<file path="config.mk">
export PLATFORM = asap7
export DESIGN_NAME = psum_out_collector
export DESIGN_NICKNAME = d
export VERILOG_FILES = /design/src/rtl/oct_pkg.sv /design/src/rtl/sync_fifo.sv /design/src/rtl/psum_out_collector.sv
export SDC_FILE = /design/constraint.sdc
export NUM_CORES = 1
export LEC_CHECK = 0
export BUFFER_PORTS_ARGS = -buffer_cell BUFx4_ASAP7_75t_R
export CORE_MARGIN = 1.2
export CORE_UTILIZATION = 30
export CORNER = BC
export CTS_CLUSTER_DIAMETER = 30
export DETAILED_ROUTE_END_ITERATION = 6
export HOLD_SLACK_MARGIN = 15.0
export PLACE_DENSITY = 0.53
export SYNTH_ARGS = -nofsm -noshare
export SYNTH_HDL_FRONTEND = slang
export SYNTH_SLANG_ARGS = --single-unit
</file>
<file path="constraint.sdc">
# times in ps, capacitances in fF
create_clock -name clk -period 628 [get_ports clk]
set_input_delay 125.6 -clock clk [delete_from_list [all_inputs] [get_ports clk]]
set_output_delay 125.6 -clock clk [all_outputs]
set_load 0.5 [all_outputs]
</file>
<file path="src/rtl/oct_pkg.sv">
// Shared definitions for the psum output collector: bus/address width defaults
// and the collector FSM state type.
package oct_pkg;

  localparam int unsigned OCT_DATA_WIDTH = 16;
  localparam int unsigned OCT_ADDR_W     = 12;

  typedef enum logic [2:0] {
    ST_IDLE,
    ST_COLLECT,
    ST_FLUSH,
    ST_DRAIN,
    ST_DONE
  } oct_state_e;

endpackage

</file>
<file path="src/rtl/sync_fifo.sv">
// Single-clock show-ahead FIFO with full/empty flags. A push is ignored when
// the FIFO is full, even if a pop happens in the same cycle.
module sync_fifo #(
  parameter int unsigned WIDTH = 32,
  parameter int unsigned DEPTH = 4
) (
  input  logic             clk,
  input  logic             rst,
  input  logic             push,
  input  logic [WIDTH-1:0] push_data,
  input  logic             pop,
  output logic [WIDTH-1:0] rd_data,
  output logic             full,
  output logic             empty
);

  localparam int unsigned AW = $clog2(DEPTH);

  logic [WIDTH-1:0] mem [DEPTH];
  logic [AW:0]      wr_ptr;
  logic [AW:0]      rd_ptr;
  logic             do_push;
  logic             do_pop;

  // Extra pointer MSB distinguishes full from empty when the indices match.
  assign empty   = (wr_ptr == rd_ptr);
  assign full    = (wr_ptr[AW] != rd_ptr[AW]) && (wr_ptr[AW-1:0] == rd_ptr[AW-1:0]);
  assign do_push = push && !full;
  assign do_pop  = pop && !empty;
  assign rd_data = mem[rd_ptr[AW-1:0]];

  always_ff @(posedge clk or posedge rst) begin
    if (rst) begin
      wr_ptr <= '0;
      rd_ptr <= '0;
      for (int unsigned i = 0; i < DEPTH; i++) mem[i] <= '0;
    end else begin
      if (do_push) begin
        mem[wr_ptr[AW-1:0]] <= push_data;
        wr_ptr              <= wr_ptr + (AW+1)'(1);
      end
      if (do_pop) rd_ptr <= rd_ptr + (AW+1)'(1);
    end
  end

endmodule

</file>
<file path="src/rtl/psum_out_collector.sv">
// Collects one pass of psums from the router bus, packs pairs into global-buffer
// words, and writes them out through a FIFO at auto-incrementing addresses.
module psum_out_collector
  import oct_pkg::*;
#(
  parameter int unsigned DATA_WIDTH = OCT_DATA_WIDTH,
  parameter int unsigned ADDR_W     = OCT_ADDR_W,
  parameter int unsigned CNT_W      = 10,
  parameter int unsigned FIFO_DEPTH = 4
) (
  input  logic                    clk,
  input  logic                    rst,
  input  logic                    config_state,
  input  logic                    cfg_load,
  input  logic [CNT_W-1:0]        cfg_psum_num,
  input  logic [ADDR_W-1:0]       cfg_base_addr,
  input  logic                    psum_out_start_in,
  input  logic [DATA_WIDTH-1:0]   bus_data,
  input  logic                    bus_data_en,
  output logic [2*DATA_WIDTH-1:0] gb_wdata,
  output logic [ADDR_W-1:0]       gb_waddr,
  output logic                    gb_wvalid,
  input  logic                    gb_wready,
  output logic                    busy,
  output logic                    done,
  output logic                    overflow
);

  oct_state_e state, state_nxt;

  logic [CNT_W-1:0]        cfg_num_q;
  logic [ADDR_W-1:0]       cfg_base_q;
  logic [CNT_W-1:0]        cnt_q;
  logic [CNT_W-1:0]        cnt_inc;
  logic [DATA_WIDTH-1:0]   half_q;
  logic                    ovf_q;
  logic [ADDR_W-1:0]       addr_q;

  logic                    fifo_push;
  logic [2*DATA_WIDTH-1:0] fifo_din;
  logic [2*DATA_WIDTH-1:0] fifo_dout;
  logic                    fifo_full;
  logic                    fifo_empty;
  logic                    wr_fire;
  logic                    accept;

  assign cnt_inc = cnt_q + CNT_W'(1);
  assign wr_fire = !fifo_empty && gb_wready;
  assign accept  = (state == ST_COLLECT) && bus_data_en;

  sync_fifo #(
    .WIDTH (2*DATA_WIDTH),
    .DEPTH (FIFO_DEPTH)
  ) u_fifo (
    .clk       (clk),
    .rst       (rst),
    .push      (fifo_push),
    .push_data (fifo_din),
    .pop       (wr_fire),
    .rd_data   (fifo_dout),
    .full      (fifo_full),
    .empty     (fifo_empty)
  );

  always_ff @(posedge clk or posedge rst) begin
    if (rst) state <= ST_IDLE;
    else     state <= state_nxt;
  end

  // Odd count parity means the half register already holds the first psum of a pair.
  always_comb begin
    state_nxt = state;
    fifo_push = 1'b0;
    fifo_din  = {bus_data, half_q};
    unique case (state)
      ST_IDLE: begin
        if (psum_out_start_in)
          state_nxt = (cfg_num_q == '0) ? ST_DONE : ST_COLLECT;
      end
      ST_COLLECT: begin
        if (bus_data_en) begin
          fifo_push = cnt_q[0];
          if (cnt_inc == cfg_num_q)
            state_nxt = cnt_q[0] ? ST_DRAIN : ST_FLUSH;
        end
      end
      ST_FLUSH: begin
        fifo_din = {{DATA_WIDTH{1'b0}}, half_q};
        if (!fifo_full) begin
          fifo_push = 1'b1;
          state_nxt = ST_DRAIN;
        end
      end
      ST_DRAIN: begin
        if (fifo_empty) state_nxt = ST_DONE;
      end
      ST_DONE: state_nxt = ST_IDLE;
      default: state_nxt = ST_IDLE;
    endcase
  end

  always_ff @(posedge clk or posedge rst) begin
    if (rst) begin
      cfg_num_q  <= '0;
      cfg_base_q <= '0;
      cnt_q      <= '0;
      half_q     <= '0;
      ovf_q      <= 1'b0;
      addr_q     <= '0;
    end else begin
      if (state == ST_IDLE && config_state && cfg_load) begin
        cfg_num_q  <= cfg_psum_num;
        cfg_base_q <= cfg_base_addr;
      end

      if (state == ST_IDLE && psum_out_start_in) begin
        cnt_q <= '0;
        ovf_q <= 1'b0;
      end else if (accept) begin
        cnt_q <= cnt_inc;
        if (!cnt_q[0])              half_q <= bus_data;
        else if (fifo_full)         ovf_q  <= 1'b1;
      end

      if (state == ST_IDLE && psum_out_start_in) addr_q <= cfg_base_q;
      else if (wr_fire)                          addr_q <= addr_q + ADDR_W'(1);
    end
  end

  assign gb_wvalid = !fifo_empty;
  assign gb_wdata  = fifo_dout;
  assign gb_waddr  = addr_q;
  assign busy      = (state != ST_IDLE);
  assign done      = (state == ST_DONE);
  assign overflow  = ovf_q;

endmodule
</file>
==> results of run 1 <==
==> registers in the layout (all words and copies together) (netlist names) <==
register,flops
u_fifo.mem,128
cfg_num_q,10
half_q,16
overflow,1
state,3
u_fifo.wr_ptr,3
cnt_q,10
cfg_base_q,12
u_fifo.rd_ptr,3
gb_waddr,12
==> power by group through the flow <==
stage          logic, mW  registers (mW)  clock network (mW)
5_1_grt             1.22            1.01               0.541
6_report            1.16           0.993               0.516
3_3_place_gp        1.16            1.01                   0
4_1_cts             1.17           0.995               0.525
2_1_floorplan      0.940           0.972                   0
3_5_place_dp        1.16            1.01                   0
==> path summary, 6_finish.rpt <==
path	slack (ps)	cells after the start	endpoint	startpoint
setup / recovery	154	5	gb_wdata[31]	u_fifo.rd_ptr[1]
hold / removal	40	1	u_fifo.mem[45]	u_fifo.mem[45]
setup reg to reg	221	5	u_fifo.mem[90]	u_fifo.wr_ptr[1]
hold reg to reg	40	1	u_fifo.mem[45]	u_fifo.mem[45]
max in group asynchronous	414	3	u_fifo.mem[57]	rst
min in group asynchronous	98	2	u_fifo.mem[109]	rst
==> area by class of cell <==
class | count | area [um2]
well taps | 164 | 4.782
repair buffers | 100 | 10.44
multi-input cells | 687 | 67.14
tie cells | 198 | 8.661
inverters | 99 | 4.374
clock inverters | 11 | 2.216
flip-flops and latches | 198 | 75.06
clock buffers | 21 | 6.182
fillers | 2347 | 318.5
==> cells in the mapped netlist (5+ instances only) <==
master	instances
BUFx3	9
XNOR2x2	20
AND2x2	53
OR2x2	6
AOI21x1	34
OR4x1	7
AND4x1	6
OAI21x1	11
BUFx6f	5
XOR2x2	5
NAND2x1	128
BUFx2	54
OA21x2	91
OR3x1	16
AND3x1	43
NOR2x1	67
DFFASRHQNx1	198
AO21x1	141
OA211x2	36
INVx1	98
BUFx4f	5
==> routing by layer <==
layer	track usage [%]	vias to the layer above	part of all wire (%)	wire [um]
M6	0	0	0	0
M4	2.304	64	7.1	234
M2	15.25	5946	41	1356
M1	-	3773	-	-
M3	12.64	384	49	1618
M7	0	-	0	0
M5	1.813	0	2.2	71
==> worst max-delay path: stages, from the launching register on <==
cell and delay (ps):
DFFASRHQNx1 47, BUFx6f 26, BUFx16f 37, OA211x2 53, AO21x1 19, BUFx4 19
==> through the flow <==
step	instances	utilization, %
2_1_floorplan	1255	-
3_3_place_gp	1445	34.21
3_5_place_dp	1445	34.21
4_1_cts	1477	35.90
5_1_grt	1478	35.96
6_report	1478	35.96
==> cell families after synthesis <==
family                    count (synthesis)  share of synthesized area (%)
and+or+nand+nor                         337                          19.80
DFF                                     198                          49.18
AOI/OAI and AO/OA                       322                          21.22
other                                     1                        0.02866
xor gates and xnor gates                 28                          2.971
buffers and inverters                   172                          6.802
==> impl_metrics.csv, run 1 <==
group,metric,value,unit
floorplan,start_util,30.69,%
synthesis,syn_avg_cell_area,0.1443,um2
power,peakVddDrop,3.555,mV
place,io_buffers,92,
clocking,clock_path_buffers,2,
final_layout,area_growth,17.19,%
power,p_leak,90.31,nW
global_routing,grtUsageTotal,6.517,%
synthesis,syn_inst,1058,
critical_path,critPathKind,"flop to output port",
global_routing,grt_max_degree,131,
place,postPlaceCellArea,170.1,um2
sta,fin_skew,6.531,ps
sta,finalSetupViolCount,0,
routing,wirelength,3281,um
synthesis,seq_area_frac_synth,49.18,%
routing,vias,10167,
sta,rsz0062_at_grt,"false",
synthesis,ys_warn_count,1,
routing,avgRoutedWirePerCell,2.220,um
critical_path,start_kind,"flop",
sta,worst_slack,154.0,ps
synthesis,synth.top_cell.area_share,49.18,%
power,p_per_area,14900,nW/um2
routing,drtAntennaViolNets,0,
sta,tightest_slew,252.8,ps
power,swShare,33.98,%
clocking,post-cts-setup-buffers,0,
routing,dr.first_iter.drc_count,236,
synthesis,ys_ff_latch,198,
floorplan,die_w,24.96,um
global_routing,grt_pass1_wl,5054,um
sta,hold_viol,0,
final_layout,drive_above_1_share,26.56,%
clocking,clk_latency,64,ps
sta,report.final.slew_viol_count,0,
status,status,"finished clean",
synthesis,ys.flop_type,"DFFASRHQNx1",
sta,fmax,2.110,GHz
floorplan,die_h,24.96,um
routing,via_per_inst,6.879,
final_layout,antenna_cells,0,
critical_path,critPathMaxFanout,80,
routing,dr.pass1.iters,4,
clocking,clkSinkCount,198,
final_layout,design_area,178.9,um2
synthesis,async_flop_share,100.0,%
final_layout,final_cell_mix,"DFFASRHQNx1, TIEHIx1, AO21x1",
worst_hold_path,worstHoldPathType,"flop to flop",
place,gp_congestion,0.5275,
sta,tns,0,ps
clocking,cts_buffers,17,
power,combPwrFrac,43.4,%
flow_run,drv_cap,0,
floorplan,die-area,622.8,um2
clocking,clk_pin_slew_worst_paths,12,ps
global_routing,overflow,0,
clocking,h-tree-depth,4,
power,p_clk_share,19.3,%
clocking,cts_repair_resize_count,0,
floorplan,placementRows,82,
synthesis,synth_area_leaders,"DFFASRHQNx1, AO21x1, NAND2x1",
synthesis,synth_area,152.6,um2
sta,slew_headroom,20.99,%
critical_path,required,502,ps
clocking,ctsHoldBuffers,0,
sta,finalHoldWorstSlack,39.64,ps
clocking,root_buffer,"BUFx8",
floorplan,boundaryPins,93,
synthesis,synth_cell_type_count,35,
power,seqPwrFrac,37.3,%
synthesis,yosysTopAreaCell,"DFFASRHQNx1",
place,post-place-ws,220.5,ps
place,dp_hpwl,2149,um
floorplan,core-area,497.4,um2
power,p_int,1.759,mW
routing,post-route-drc-count,0,
power,p_switching,0.9056,mW
critical_path,critPathCaptureType,"output port",
sta,finalCritPeriodShare,75.48,%
clocking,cts_tree,"built",
final_layout,nNetsFinal,1346,
power,power.total,2.665,mW
critical_path,arrival,348,ps
sta,fin_crit,474.0,ps
global_routing,grt_pass1_vias,9051,
(Power assumes the default switching activity.)
==> run 2, diff against run 1 <==
==> constraint.sdc (replaced) <==
# times in ps, capacitances in fF
create_clock -name clk -period 460 [get_ports clk]
set_input_delay 92 -clock clk [delete_from_list [all_inputs] [get_ports clk]]
set_output_delay 92 -clock clk [all_outputs]
set_load 0.5 [all_outputs]
==> run 2 against run 1 <==
Compared with the run above:
- clock skew grew 3.9 ps
- sequential power grew 36%
- die area is the same
- core utilization shrank 0.11 points
- final area shrank 0.32%
- clock power grew 25%
- total power grew 34%
- combinational power grew 37%
- critical path depth shrank 1
- via count grew 0.95%
- global-route usage grew 0.11 points
- sequential share of layout area grew 0.13 points
- largest cell class unchanged
==> impl_metrics.csv, run 2 (same netlist as run 1, synthesis figures left out) <==
group,metric,value,unit
clocking,clock_path_buffers,2,
clocking,root_buffer,"BUFx8",
clocking,h-tree-depth,4,
critical_path,required,368,ps
place,dp_hpwl,2268,um
sta,fin_skew,10.39,ps
critical_path,r2r_cells,7,
clocking,clk_pin_slew_worst_paths,11,ps
power,p_clk_share,18.0,%
status,status,"finished clean",
routing,drtAntennaViolNets,0,
floorplan,die_w,24.96,um
global_routing,grt_max_degree,79,
routing,post-route-drc-count,0,
sta,report.final.slew_viol_count,0,
routing,dr.pass1.iters,4,
final_layout,largestRegisters,"u_fifo.mem x128, half_q x16",
floorplan,placementRows,82,
critical_path,worstSetupEndpoint,"gb_wdata[27]",
routing,dr.first_iter.drc_count,220,
sta,finalSetupViolCount,0,
critical_path,r2r-end,"u_fifo.mem[91]",
critical_path,cpPeakStageDelay,56,ps
sta,finalHoldWorstSlack,39.86,ps
clocking,cts_buffers,17,
final_layout,largest_reg_flops,128,
routing,wirelength,3316,um
sta,fmax,2.614,GHz
sta,fin_crit,382.5,ps
place,gp_congestion,0.5535,
final_layout,seq_area,75.06,um2
critical_path,startpoint,"u_fifo.rd_ptr[1]",
sta,hold_viol,0,
sta,slew_headroom,36.23,%
final_layout,drive_above_1_share,27.00,%
final_layout,fill_cells,2363,
critical_path,critPathMaxFanout,78,
routing,via_per_inst,6.907,
final_layout,antenna_cells,0,
clocking,ctsHoldBuffers,0,
critical_path,start_kind,"flop",
place,io_buffers,92,
power,swShare,34.04,%
clocking,clkSinkCount,198,
power,peakVddDrop,5.023,mV
flow_run,drv_cap,0,
global_routing,grt_pass1_wl,5141,um
clocking,clk_latency,65,ps
routing,avgRoutedWirePerCell,2.231,um
global_routing,grt_pass1_vias,9270,
power,p_switching,1.219,mW
floorplan,die-area,622.8,um2
power,p_per_area,20080,nW/um2
critical_path,rrSetupSlack,145,ps
critical_path,critPathCaptureType,"output port",
global_routing,overflow,0,
final_layout,multi_input_area,67.14,um2
power,combPwrFrac,44.4,%
sta,rsz0062_at_grt,"false",
clocking,post-cts-setup-buffers,0,
final_layout,area_growth,16.81,%
critical_path,cp_slowest_cell,"OA211x2",
power,p_int,2.361,mW
critical_path,arrival,291,ps
floorplan,core-area,497.4,um2
final_layout,top_register,"u_fifo.mem",
floorplan,start_util,30.69,%
final_layout,nNetsFinal,1357,
sta,finalCritPeriodShare,83.15,%
worst_hold_path,worstHoldPathType,"flop to flop",
clocking,cts_tree,"built",
clocking,cts_repair_resize_count,0,
floorplan,die_h,24.96,um
critical_path,r2r-start,"state[0]",
power,seqPwrFrac,37.6,%
sta,tns,0,ps
final_layout,final_cell_mix,"DFFASRHQNx1, TIEHIx1, AO21x1",
critical_path,critPathKind,"flop to output port",
routing,vias,10264,
critical_path,cp_cell_sequence,"BUFx6f, OA211x2, AO21x1, BUFx4",
global_routing,grtUsageTotal,6.625,%
power,p_leak,90.55,nW
floorplan,boundaryPins,93,
sta,tightest_slew,204.1,ps
[run 2: changes by cell type in the layout (fill, tap and decap cells not counted)]
cell          previous run  this run
BUFx3                    5        15
INVx3                    3         2
BUFx8                    2         1
CKINVDCx8                1         0
BUFx16f                 17        16
CKINVDCx6p67             3         1
BUFx12                   3         1
BUFx6f                   2         4
INVx5                    2         3
BUFx2                    0         3
[run 2: area by class of cell]
cell class / instances / area share [%]
Sequential cell: 198 / 42.10
Tap cell: 164 / 2.682
Clock buffer: 21 / 3.230
Timing Repair Buffer: 111 / 6.330
Tie cell: 198 / 4.858
Clock inverter: 8 / 0.6788
Multi-Input combinational cell: 687 / 37.66
Inverter: 99 / 2.462
[run 2: how the worst min path moves through the flow]
stage,depth (start not counted),startpoint,slack (ps),end
2_1_floorplan,1,u_fifo.mem[74],38,u_fifo.mem[74]
3_3_place_gp,1,u_fifo.mem[45],40,u_fifo.mem[45]
3_5_place_dp,1,u_fifo.mem[36],40,u_fifo.mem[36]
4_1_cts,2,psum_out_start_in,37,overflow
5_1_grt,2,psum_out_start_in,37,overflow
6_report,1,u_fifo.mem[36],40,u_fifo.mem[36]
[run 2: critical path: cells and delay by family (launching register included)]
kind,cells,cell delay [ps]
buf+inv,2,45
compound gates,2,73
flops,1,49
[run 2: metrics by stage]
| step | cell area (um2) | utilization, % | total power, mW | worst slack, ps | std cells |
|---|---|---|---|---|---|
| after floorplan | 161.3 | - | 2.602 | 185.5 | 1255 |
| after detailed placement | 171.3 | 34.45 | 2.959 | 139.5 | 1457 |
| final | 178.3 | 35.85 | 3.579 | 77.50 | 1486 |
| after CTS | 178.3 | 35.85 | 3.607 | 95.43 | 1486 |
| after global routing | 178.3 | 35.85 | 3.717 | 71.32 | 1486 |
| after global placement | 171.3 | 34.45 | 2.952 | 141.1 | 1457 |
[run 2: power by group through the flow]
| stage | Combinational (mW) | Sequential, mW | Clock (mW) |
|---|---|---|---|
| finish | 1.59 | 1.35 | 0.644 |
| global route | 1.67 | 1.37 | 0.677 |
| detailed placement | 1.60 | 1.36 | 0 |
| global placement | 1.59 | 1.36 | 0 |
| CTS | 1.60 | 1.35 | 0.656 |
| floorplan | 1.28 | 1.32 | 0 |
[run 2: routing by layer]
metal / GRT usage (%) / wire length, um / vias to the layer above
M1: - / - / 3794
M2: 15.44 / 1390 / 5958
M3: 13.15 / 1632 / 442
M4: 2.012 / 221 / 70
M5: 1.839 / 73 / 0
M6: 0 / 0 / 0
M7: 0 / 0 / -
